### src/rtl/wb.sv
`default_nettype none
// +--------------------------------------------------------------------------+
// | wb : writeback stage - load completion, register-file write, instret     |
// | Revision: 1.0                                                            |
// +--------------------------------------------------------------------------+

package wb_cfg_pkg;
    localparam int ADDR_W     = 32;
    localparam int INSTR_W    = 32;
    localparam int WORD_W     = 32;
    localparam int REG_IDX_W  = 5;
    localparam int MEM_OP_W   = 4;
    localparam int DEST_SRC_W = 2;

    typedef enum logic [MEM_OP_W-1:0] {
        MEM_OP_NONE = 4'd0,
        MEM_OP_LB   = 4'd1,
        MEM_OP_LH   = 4'd2,
        MEM_OP_LW   = 4'd3,
        MEM_OP_LBU  = 4'd4,
        MEM_OP_LHU  = 4'd5,
        MEM_OP_SB   = 4'd6,
        MEM_OP_SH   = 4'd7,
        MEM_OP_SW   = 4'd8
    } mem_op_e;

    typedef enum logic [DEST_SRC_W-1:0] {
        DEST_SRC_NONE = 2'd0,
        DEST_SRC_ALU  = 2'd1,
        DEST_SRC_MEM  = 2'd2
    } dest_src_e;
endpackage

module wb
    import wb_cfg_pkg::*;
(
    input  logic                  clk,
    input  logic                  reset,
    input  logic                  clr,
    input  logic                  stall,
    input  logic                  i_valid,
    input  logic [ADDR_W-1:0]     i_pc,
    input  logic [INSTR_W-1:0]    i_instr,
    input  logic [WORD_W-1:0]     i_alu_result,
    input  logic [MEM_OP_W-1:0]   i_mem_op,
    input  logic [DEST_SRC_W-1:0] i_dest_src,
    input  logic [REG_IDX_W-1:0]  i_dest_reg,
    input  logic [WORD_W-1:0]     i_dmem_rdata,
    input  logic                  i_dmem_rvalid,
    output logic [ADDR_W-1:0]     o_pc,
    output logic [INSTR_W-1:0]    o_instr,
    output logic                  o_wb_dest_en,
    output logic [REG_IDX_W-1:0]  o_wb_dest_reg,
    output logic [WORD_W-1:0]     o_wb_dest_data,
    output logic                  o_stall_req,
    output logic [63:0]           o_instret
);

    typedef enum logic [1:0] {
        ST_IDLE      = 2'd0,
        ST_LOAD_WAIT = 2'd1,
        ST_LOAD_DONE = 2'd2
    } state_t;

    state_t                r_state;
    state_t                w_state_next;

    logic                  r_valid;
    logic [ADDR_W-1:0]     r_pc;
    logic [INSTR_W-1:0]    r_instr;
    logic [WORD_W-1:0]     r_alu;
    logic [MEM_OP_W-1:0]   r_mem_op;
    logic [DEST_SRC_W-1:0] r_dest_src;
    logic [REG_IDX_W-1:0]  r_dest_reg;
    logic [WORD_W-1:0]     r_ld;
    logic                  r_counted;
    logic [63:0]           r_instret;

    logic                  w_capture;
    logic                  w_in_is_load;
    logic                  w_count;
    logic [7:0]            w_byte;
    logic [15:0]           w_half;
    logic [WORD_W-1:0]     w_ld_data;

    assign w_capture    = ~clr & ~stall & (r_state != ST_LOAD_WAIT);
    assign w_in_is_load = i_valid & (i_mem_op inside {MEM_OP_LB, MEM_OP_LH, MEM_OP_LW,
                                                      MEM_OP_LBU, MEM_OP_LHU});
    // The counted flag keeps a stalled instruction from retiring more than once.
    assign w_count      = r_valid & (r_state != ST_LOAD_WAIT) & ~r_counted;

    always_ff @(posedge clk or posedge reset) begin
        if (reset) begin
            r_state <= ST_IDLE;
        end else begin
            r_state <= w_state_next;
        end
    end

    always_comb begin
        w_state_next = r_state;
        if (clr) begin
            w_state_next = ST_IDLE;
        end else begin
            case (r_state)
                ST_IDLE: begin
                    if (w_capture && w_in_is_load) begin
                        w_state_next = ST_LOAD_WAIT;
                    end
                end
                ST_LOAD_WAIT: begin
                    if (i_dmem_rvalid) begin
                        w_state_next = ST_LOAD_DONE;
                    end
                end
                ST_LOAD_DONE: begin
                    w_state_next = (w_capture && w_in_is_load) ? ST_LOAD_WAIT : ST_IDLE;
                end
                default: begin
                    w_state_next = ST_IDLE;
                end
            endcase
        end
    end

    always_ff @(posedge clk or posedge reset) begin
        if (reset) begin
            r_valid    <= 1'b0;
            r_pc       <= '0;
            r_instr    <= '0;
            r_alu      <= '0;
            r_mem_op   <= '0;
            r_dest_src <= '0;
            r_dest_reg <= '0;
        end else if (clr) begin
            r_valid    <= 1'b0;
        end else if (w_capture) begin
            r_valid    <= i_valid;
            r_pc       <= i_pc;
            r_instr    <= i_instr;
            r_alu      <= i_alu_result;
            r_mem_op   <= i_mem_op;
            r_dest_src <= i_dest_src;
            r_dest_reg <= i_dest_reg;
        end
    end

    // Little-endian lane select; halfwords ignore address bit 0, words ignore both.
    always_comb begin
        w_byte    = i_dmem_rdata[{r_alu[1:0], 3'b000} +: 8];
        w_half    = i_dmem_rdata[{r_alu[1], 4'b0000} +: 16];
        w_ld_data = i_dmem_rdata;
        case (r_mem_op)
            MEM_OP_LB:  w_ld_data = {{24{w_byte[7]}}, w_byte};
            MEM_OP_LBU: w_ld_data = {24'd0, w_byte};
            MEM_OP_LH:  w_ld_data = {{16{w_half[15]}}, w_half};
            MEM_OP_LHU: w_ld_data = {16'd0, w_half};
            default:    w_ld_data = i_dmem_rdata;
        endcase
    end

    always_ff @(posedge clk or posedge reset) begin
        if (reset) begin
            r_ld <= '0;
        end else if (!clr && (r_state == ST_LOAD_WAIT) && i_dmem_rvalid) begin
            r_ld <= w_ld_data;
        end
    end

    always_ff @(posedge clk or posedge reset) begin
        if (reset) begin
            r_counted <= 1'b0;
            r_instret <= 64'd0;
        end else begin
            if (clr || w_capture) begin
                r_counted <= 1'b0;
            end else if (w_count) begin
                r_counted <= 1'b1;
            end
            if (w_count) begin
                r_instret <= r_instret + 64'd1;
            end
        end
    end

    assign o_pc           = r_pc;
    assign o_instr        = r_instr;
    assign o_wb_dest_reg  = r_dest_reg;
    assign o_wb_dest_data = (r_dest_src == DEST_SRC_MEM) ? r_ld : r_alu;
    assign o_wb_dest_en   = r_valid & (r_dest_reg != '0) & (r_dest_src != DEST_SRC_NONE)
                          & (r_state != ST_LOAD_WAIT);
    assign o_stall_req    = (r_state == ST_LOAD_WAIT);
    assign o_instret      = r_instret;

endmodule

`default_nettype wire

### config.mk
export PLATFORM = ihp-sg13g2
export DESIGN_NAME = wb
export DESIGN_NICKNAME = d
export VERILOG_FILES = /design/src/rtl/wb.sv
export SDC_FILE = /design/constraint.sdc
export NUM_CORES = 1
export LEC_CHECK = 0
export ABC_AREA = 1
export BUFFER_PORTS_ARGS = -buffer_cell sg13g2_buf_2
export CORE_MARGIN = 22
export CORE_UTILIZATION = 52
export CTS_CLUSTER_SIZE = 4
export DETAILED_ROUTE_END_ITERATION = 8
export PLACE_DENSITY = 0.89
export SLEW_MARGIN = 5
export SYNTH_ARGS = -nofsm -noshare
export SYNTH_HDL_FRONTEND = slang
export SYNTH_SLANG_ARGS = --single-unit
### constraint.sdc
create_clock -name clk -period 4.7 [get_ports clk]
set_clock_uncertainty 0.15 [all_clocks]
set_input_delay 0.235 -clock clk [delete_from_list [all_inputs] [get_ports clk]]
set_output_delay 0.235 -clock clk [all_outputs]
set_load 0.01 [all_outputs]
-- Word level (Yosys, flattened, before mapping)
Cells that the tools add are included.
- bitwise gates (word level): 11
- reduce and logical (&&, ||, !) cells: 13
- add/sub/neg operators: 1
- muxes and demuxes: 11
- shift operators: 2
- equal/unequal tests: 15
- operators by type and width (cell ; number):
    $pmux W32 S4 ; 1
    $add A64 B1 Y64 const B ; 1
    $mux W32 ; 1
    $shiftx A32 B6 Y16 ; 1
    $shiftx A32 B6 Y8 ; 1
    $eq A4 B3 Y1 const B ; 4
    $eq A4 B2 Y1 const B ; 3
    $reduce_bool A5 Y1 ; 2
    $and A1 B1 Y1 ; 8
    $eq A4 B1 Y1 const B ; 2
    $mux W2 ; 3
    $ne A3 B3 Y1 const B ; 2
    $pmux W2 S3 ; 1
    $reduce_bool A2 Y1 ; 3
    $mux W1 ; 5
    $eq A2 B2 Y1 const B ; 2
    $reduce_and A2 Y1 ; 2
    $logic_and A1 B1 Y1 ; 3
    $not A1 Y1 ; 3
    $eq A2 B1 Y1 const B ; 1
    $logic_not A2 Y1 ; 1
    $ne A2 B1 Y1 const B ; 1
    $logic_not A1 Y1 ; 1
    $logic_or A1 B1 Y1 ; 1
- input bits: 145
- logic and storage cells: 64
- register bits after elaboration: 207

-- Longest topological paths before layout
Gate-level depths: netlist (run 1).
- word-level depth: 7
- depth in mapped cells: 12

-- Least setup slack after synthesis (run 1)
No wires, ideal clock.
- path kind: register -> register
- from: register r_instret[34], in the netlist o_instret[34]
- to: register r_instret[54], in the netlist o_instret[54]
- arrival time: 1233 ps
- cell stages (with the launch flop): 13
- required time: 4427 ps
- slack: 3194 ps
- cell sequence: dfrbpq_1 -> nand2_1 -> or2_1 -> buf_1 -> nor3_2 -> nand3_1 -> inv_1 -> nand2_2 -> nor2_2 -> nand2_2 -> nor2b_2 -> nand2_1 -> xnor2_1
- longest elaborated chain between the ends: 1
- ends and longest elaborated chain (item ; RTL line ; text):
    start: declaration ; 77 ; logic [63:0] r_instret;
    start signal: assignment ; 181 ; r_instret <= r_instret + 64'd1;
    $add A64 B1 Y64 ; 181 ;
Every way passes these cells.
A chain may end at the register's enable or synchronous reset.

-- Final worst setup path (run 1)
- from: register r_dest_src[0]
- to: output o_wb_dest_data[19]
- longest elaborated chain between the ends: 2
- ends and longest elaborated chain (item ; RTL line ; text):
    start: declaration ; 73 ; logic [DEST_SRC_W-1:0] r_dest_src;
    start signal: assignment ; 143 ; r_dest_src <= i_dest_src;
    $eq A2 B2 Y1 ; 189 ; assign o_wb_dest_data = (r_dest_src == DEST_SRC_MEM) ? r_ld : r_alu;
    $mux W32 ; 189 ;
    end: declaration ; 54 ; output logic [WORD_W-1:0] o_wb_dest_data,
Every way passes these cells.

==> impl_metrics.ini, run 1 <==
[outcome]
status = finished, final reports clean

[timing]
max_slew.worst_pin.slew_ns = 0.340
grt_setup_unrepaired = no
hold_viol_final = 0
fmax_ghz = 0.450
drv_fanout = 0
fin_crit_sh_pct = 47.3
max-slew-margin-rel_pct = 86.4
setup_tns_ns = 0
slew_viol_final = 0
setup_viol = 0
fin_crit_ns = 2.22
setup_ws_ns = 2.48

[finish]
area_growth_syn_to_layout_pct = 46.9
largest_register_ffs = 64
final_cell_mix = buf_2, dfrbpq_1, dlygate4sd3_1
layout_commonest_cell = buf_2
final_net_count = 1524
drive_above_1_share_pct = 28.8
antenna_cells = 0
nFillCells = 1078

[placed_design]
dp_hpwl_um = 31400
portBuffers = 311
dp_slack_ns = 2.57
gp_congestion = 0.613

[synthesis]
syn_area_um2 = 16700
synth-seq-cells = 207
synth_fp_nets = 987
synthCells = 842
yosysUniqueCellTypes = 30
ys_seq_area_share_pct = 60.6
synth_warnings = 1
avgSynthCellArea_um2 = 19.9

[critical_path]
critical_path_buf_inv_count = 7
critical-path-max-stage-delay_ns = 0.19
reg2reg_depth = 8
worstSetupPathType = flip-flop to output pin
cp_top_family = buffers and inverters
start_kind = flip-flop
path_max_fanout = 8
critPathCaptureType = output pin
reg2reg_to = o_instr[13]
cp_slowest_cell = buf_1
arrival_ns = 1.84
path_cells = inv_1 -> nand2_1 -> buf_1 -> buf_1 -> buf_1 -> buf_1 -> buf_1 -> nand2_1 -> o21ai_1 -> buf_2
rrSetupSlack_ns = 2.62
worstPathRequired_ns = 4.32
r2r_start = r_state[1]
crit_top_cell = buf_1

[power_and_ir_drop]
vdd_drop_max_v = 0.00352
leakage_nw = 731
power.density_nw_per_um2 = 239

[floorplanning]
initial_core_util_pct = 52.6
dieArea_um2 = 49900
core_um2 = 31800
ios = 312
chipWidth_um = 223
die_y_um = 223
num_rows = 47
taps = 0

[clock_network]
insertion_delay_ns = 0.32
cts_root_buf = buf_8
cts_tree = built
clk_pin_slew_ns = 0.02
cts_hold_buf = 121
cts_buffers = 61
cts_sinks = 207
cts_resized = 0
cts.path.max_buffers = 3
cts_setup_buffers = 0
htreeDepth = 3

[hold_path]
hold_depth = 3
holdPathEnd = r_ld[30]
hold_start = i_dmem_rdata[30]
hold_path_class = primary input to flip-flop

[global_routing]
grt_pass1_wl_um = 69200
grt_use_total_pct = 12.2
grt_overflow_total = 0
antenna_found_initial = 0
grt_max_degree = 9
grt_pass1_vias = 8572

[routing]
drcViolationCount = 0
viasPerCell = 6.24
drtAntennaViolNets = 0
wl_um = 47600
initialDrtViolationCount = 688
wl_per_cell_um = 34.4
dr.pass1.iters = 5
vias = 8624

[job]
drv_cap = 0
kinds of logic (layout without fill, tap and decap cells):
logic type	Yosys count	count (layout)	synth area share, %
simple gates	226	226	11.7
flops	207	207	60.6
compound gates	132	132	7.70
buf+inv	126	666	4.63
mux	108	108	11.7
xor+xnor	43	43	3.73
metal layers:
metal | global-route usage, % | wire length [um] | vias up | share of wire, %
Metal1 | - | - | 4077 | -
Metal5 | 0 | 41 | - | 0.086
Metal2 | 32.9 | 25500 | 4122 | 54
Metal3 | 16.9 | 18800 | 419 | 39
Metal4 | 1.03 | 3230 | 6 | 6.8
Yosys cell counts (all sizes together):
master	count	area, um^2
nand2b	6	59.9
dfrbpq	207	10100
xnor2	27	392
nand3	16	145
nand3b	2	25.4
xor2	16	232
o21ai	40	363
nor2	50	381
a221oi	8	116
nor4	4	43.5
mux2	108	1960
inv	89	484
nand4	9	98.0
nor2b	32	298
a21oi	60	550
nand2	81	610
or2	1	9.07
and3	2	25.4
and2	3	27.2
nor3	20	232
buf	37	290
a22oi	24	260
final cells by class:
class | count | area [um^2] | area share (%)
Timing Repair Buffer | 511 | 5390 | 21.9
Clock inverter | 1 | 5.44 | 0.0221
Multi-Input combinational cell | 509 | 5830 | 23.7
Sequential cell | 207 | 10100 | 41.2
Clock buffer | 65 | 2750 | 11.2
Inverter | 89 | 484 | 1.97
power by group:
| group | switching (W) | total [W] | internal (W) |
|---|---|---|---|
| combinational | 0.000315 | 0.000628 | 0.000313 |
| sequential | 0.0000873 | 0.00271 | 0.00263 |
| clock | 0.000692 | 0.00255 | 0.00185 |
| total | 0.00109 | 0.00589 | 0.00479 |
worst reg2reg max path, stage by stage, from the launching register on:
cell and delay (ns):
dfrbpq_1 0.16, nand2b_2 0.13, nand3b_1 0.16, buf_1 0.21, buf_1 0.25, buf_1 0.24
buf_1 0.26, buf_1 0.20, mux2_1 0.20
per-stage QoR:
stage,instance area (um^2),std cells,total power (W),hold WS (ns),utilization [%]
global placement,19800,1193,0.00323,0.129,62.4
CTS,24600,1380,0.00585,0.000838,77.2
finish,24600,1382,0.00589,0.0224,77.3
floorplan,16700,842,0.00300,0.122,-
global route,24600,1382,0.00603,0.00763,77.3
detailed placement,19800,1193,0.00325,0.134,62.4
worst max-delay path by stage:
stage,from,cells after the start,end
after global placement,clr,9,o_pc[12]
after detailed placement,clr,9,o_pc[17]
after global routing,r_dest_src[0],10,o_wb_dest_data[19]
after floorplan,reset,1,o_instr[0]
after CTS,r_dest_src[0],10,o_wb_dest_data[17]
final,r_dest_src[0],10,o_wb_dest_data[19]
Power figures use the tool's default switching activity.
==> inputs of run 2 (changes only) <==
Clock period 4.7 ns to 2.11 ns, I/O delays scaled along.
==> impl_metrics.ini, run 2 (synthesis gave the netlist of run 1 again) <==
[outcome]
status = finished, final reports clean

[floorplanning]
core_um2 = 31800
dieArea_um2 = 49900
ios = 312
num_rows = 47
chipWidth_um = 223
taps = 0
initial_core_util_pct = 52.6
die_y_um = 223

[global_routing]
grt_max_degree = 9
grt_pass1_vias = 8893
antenna_found_initial = 0
grt_overflow_total = 0
grt_pass1_wl_um = 73300
grt_use_total_pct = 13.0

[finish]
area_growth_syn_to_layout_pct = 50.5
drive_above_1_share_pct = 28.5
final_net_count = 1565
antenna_cells = 0
nFillCells = 1023
largest_register_ffs = 64
layout_commonest_cell = buf_2
final_cell_mix = buf_2, dfrbpq_1, dlygate4sd3_1

[routing]
viasPerCell = 6.32
drcViolationCount = 0
initialDrtViolationCount = 813
dr.pass1.iters = 5
wl_per_cell_um = 35.3
vias = 8988
drtAntennaViolNets = 0
wl_um = 50200

[timing]
setup_tns_ns = 0
grt_setup_unrepaired = no
fin_crit_ns = 2.00
fin_crit_sh_pct = 95.0
drv_fanout = 0
hold_viol_final = 0
slew_viol_final = 0
fmax_ghz = 0.499
max_slew.worst_pin.slew_ns = 0.377
setup_viol = 0
max-slew-margin-rel_pct = 84.9

[critical_path]
r2r_start = r_state[1]
worstSetupPathType = primary input to flip-flop
cp_slowest_cell = dlygate4sd3_1
arrival_ns = 2.05
start_kind = primary input
path_max_fanout = 7
startpoint = clr
critical-path-max-stage-delay_ns = 0.41
crit_top_cell = dlygate4sd3_1
path_cells = dlygate4sd3_1 -> buf_2 -> inv_1 -> nand3b_1 -> buf_4 -> buf_1 -> nor2_1 -> nand3_1 -> dlygate4sd3_1 -> o21ai_1 -> dlygate4sd3_1
critPathCaptureType = flip-flop
worstPathRequired_ns = 2.16

[hold_path]
hold_path_class = primary input to asynchronous set/reset pin

[clock_network]
cts.path.max_buffers = 3
clk_pin_slew_ns = 0.02
htreeDepth = 3
cts_tree = built
cts_sinks = 207
cts_root_buf = buf_8
cts_buffers = 61
insertion_delay_ns = 0.32

[placed_design]
gp_congestion = 0.608
portBuffers = 311
dp_hpwl_um = 31300

[power_and_ir_drop]
power.density_nw_per_um2 = 525
finalPower_w = 0.0132
vdd_drop_max_v = 0.0127
leakage_nw = 708

[job]
drv_cap = 0
run 2: cell types whose count changed in the layout (fill, tap and decap cells not counted), sizes merged:
cell	before	now
dlygate4sd3	123	152
buf	453	465
run 2: worst paths after layout:
kind | to | slack, ns | depth (start not counted)
max in group asynchronous | o_instret[27] | 1.19 | 5
worst min register to register | o_instret[50] | 0.14 | 1
worst max register to register | r_state[0] | 0.16 | 9
min in group clk | o_instret[50] | 0.14 | 1
worst min-delay path | o_instret[17] | 0.03 | 3
worst max-delay path | r_state[0] | 0.11 | 11
run 2: layout make-up:
type	count	area (um^2)	area share (%)
Clock buffer	65	2750	10.9
Clock inverter	1	5.44	0.0216
Sequential cell	207	10100	40.2
Multi-Input combinational cell	509	5840	23.2
Timing Repair Buffer	552	5980	23.7
Inverter	89	490	1.94
run 2: metrics by stage:
step | area [um^2] | instances | hold slack [ns] | util, % | worst slack, ns
after CTS | 25100 | 1415 | 0.00969 | 79.0 | 0.0177
final | 25200 | 1423 | 0.0264 | 79.2 | 0.106
after global routing | 25200 | 1423 | 0.0150 | 79.2 | 0.0230
after floorplan | 16700 | 842 | 0.0549 | - | 0.604
after detailed placement | 19900 | 1197 | 0.131 | 62.5 | 0.382
after global placement | 19900 | 1197 | 0.130 | 62.5 | 0.476
run 2: routing by layer:
metal   vias up  GRT usage, %  wire (um)
Metal1     4157             -          -
Metal3      464          17.4      19400
Metal2     4361          36.0      27100
Metal4        6         0.927       3660
Metal5        -             0         21
run 2: what timing repair did:
action,in CTS,in global routing
setup buffers,0,8
endpoints found under the setup margin,0,4
hold endpoints to repair,143,0
gates resized for setup,0,1
hold buffers,152,0
run 2: report_power, final:
group          total (W)  switching (W)  internal [W]
logic            0.00147       0.000727      0.000745
registers        0.00605       0.000197       0.00585
clock network    0.00571        0.00158       0.00413
total             0.0132        0.00251        0.0107
run 2: worst max-delay path, delay by kind of cell:
kind | cells | cell delay [ns]
compound gates | 1 | 0.09
buf+inv | 7 | 1.55
simple gates | 3 | 0.31
==> inputs of run 3 (changes only) <==
Settings changed: CORE_ASPECT_RATIO set to 1.75, RECOVER_POWER set to 100.
==> impl_metrics.ini, run 3 (synthesis gave the netlist of run 1 again) <==
[power_and_ir_drop]
clkPwrFrac_pct = 43.3
sequentialPowerShare_pct = 45.8
p_int_w = 0.0107
p_switching_w = 0.00255
power_frac_comb_pct = 10.9
vdd_drop_max_v = 0.0109
swShare_pct = 19.3
leakage_nw = 703
power.density_nw_per_um2 = 531

[clock_network]
htreeDepth = 3
cts_root_buf = buf_8
insertion_delay_ns = 0.32
cts_buffers = 61
clk_pin_slew_ns = 0.02
cts_tree = built
cts.path.max_buffers = 3
cts_sinks = 207

[placed_design]
portBuffers = 311
dp_hpwl_um = 32200
gp_congestion = 0.608

[hold_path]
hold_start = stall
hold_path_class = primary input to flip-flop
holdPathEnd = r_dest_src[0]
hold_depth = 4

[floorplanning]
ios = 312
chipWidth_um = 180
dieArea_um2 = 50500
die_y_um = 281
initial_core_util_pct = 52.8
taps = 0
core_um2 = 31700
num_rows = 62

[routing]
drcViolationCount = 0
wl_per_cell_um = 37.4
wl_metal3_um = 20200
wl_um = 53200
vias = 9187
viasPerCell = 6.46
dr.pass1.iters = 4
wl_metal4_um = 5980
drtAntennaViolNets = 0
wl_metal2_um = 27000
initialDrtViolationCount = 696

[finish]
drive_above_1_share_pct = 17.6
antenna_cells = 0
area_growth_syn_to_layout_pct = 48.6
final_cell_mix = buf_1, dfrbpq_1, buf_2
fin_util_pct = 78.4
layout_commonest_cell = buf_1
final_net_count = 1565
largest_register_ffs = 64

[timing]
max-slew-margin-rel_pct = 86.1
drv_fanout = 0
setup_tns_ns = -0.00354
setup_viol = 1
grt_setup_unrepaired = no
hold_viol_final = 0
slew_viol_final = 0
max_slew.worst_pin.slew_ns = 0.348
fin_crit_ns = 2.11
fin_hold_ws_ns = 0.0922
fin_crit_sh_pct = 100
setup_ws_ns = -0.00354
fmax_ghz = 0.473

[global_routing]
grt_pass1_wl_um = 75500
grt_overflow_total = 0
grt_pass1_vias = 8990
antenna_found_initial = 0
grt_max_degree = 9
grt_use_total_pct = 13.8

[critical_path]
critical-path-max-stage-delay_ns = 0.43
path_max_fanout = 8
cp_slowest_cell = dlygate4sd3_1
worstPathRequired_ns = 2.14
start_kind = flip-flop
worstSetupPathType = flip-flop to flip-flop
critPathCaptureType = flip-flop
rrSetupSlack_ns = -0.004
r2r_start = r_mem_op[1]
arrival_ns = 2.14
reg2reg_to = r_ld[5]
reg2reg_depth = 10
path_cells = inv_1 -> nand4_1 -> nand2_1 -> nor2_2 -> buf_2 -> a21oi_2 -> nor2b_1 -> nor2_1 -> dlygate4sd3_1 -> a22oi_1

[job]
drv_cap = 0

[outcome]
status = finished, violations left
failed_checks = negative setup slack
[run 3: how the worst max path moves through the flow]
stage	start	endpoint	slack [ns]	depth (start not counted)
after global placement	o_instret[7]	o_instret[54]	0.41	12
after CTS	r_mem_op[2]	r_ld[6]	0.18	10
after floorplan	o_instret[34]	o_instret[54]	0.60	12
after detailed placement	r_state[1]	o_instret[19]	0.33	11
final	r_mem_op[1]	r_ld[5]	-0.004	10
after global routing	r_mem_op[1]	r_ld[5]	0.001	10
[run 3: power groups by stage]
stage	Combinational [W]	Clock (W)	Sequential [W]
2_1_floorplan	0.000576	0	0.00606
3_3_place_gp	0.00117	0	0.00603
3_5_place_dp	0.00120	0	0.00604
4_1_cts	0.00140	0.00567	0.00602
5_1_grt	0.00153	0.00588	0.00608
6_report	0.00144	0.00571	0.00605
[run 3: final cells by class]
cell class / count / area (um^2)
sequential: 207 / 10100
inverter: 89 / 484
clock buffer: 65 / 2750
clock inverter: 1 / 5.44
timing repair buffer: 552 / 5660
fill: 1104 / 6850
multi-input combinational: 509 / 5830
[run 3: per-stage QoR]
stage | std cells | instance area (um^2) | worst slack, ns | power (W)
finish | 1423 | 24900 | -0.00354 | 0.0132
detailed placement | 1200 | 19900 | 0.329 | 0.00725
floorplan | 842 | 16700 | 0.604 | 0.00663
global route | 1423 | 24900 | 0.000965 | 0.0135
global placement | 1200 | 19900 | 0.412 | 0.00720
CTS | 1415 | 25100 | 0.176 | 0.0131
[run 3: layer usage]
layer	GRT usage [%]	part of all wire, %	vias to the layer above
Metal1	-	-	4165
Metal2	35.6	51	4422
Metal3	18.1	38	582
Metal4	3.39	11	18
Metal5	0	0.090	-
[run 3: worst max-delay path, delay by kind of cell (launching register included)]
kind | cells | cell delay [ns]
simple gates | 5 | 0.69
compound gates | 2 | 0.25
buf+inv | 3 | 0.69
flops | 1 | 0.19
[run 3: repair_timing]
action / in CTS / in global routing
setup buffers: 0 / 8
setup endpoints to repair: 0 / 4
gates resized for setup: 0 / 3
hold buffers: 149 / 0
hold endpoints to repair: 142 / 0
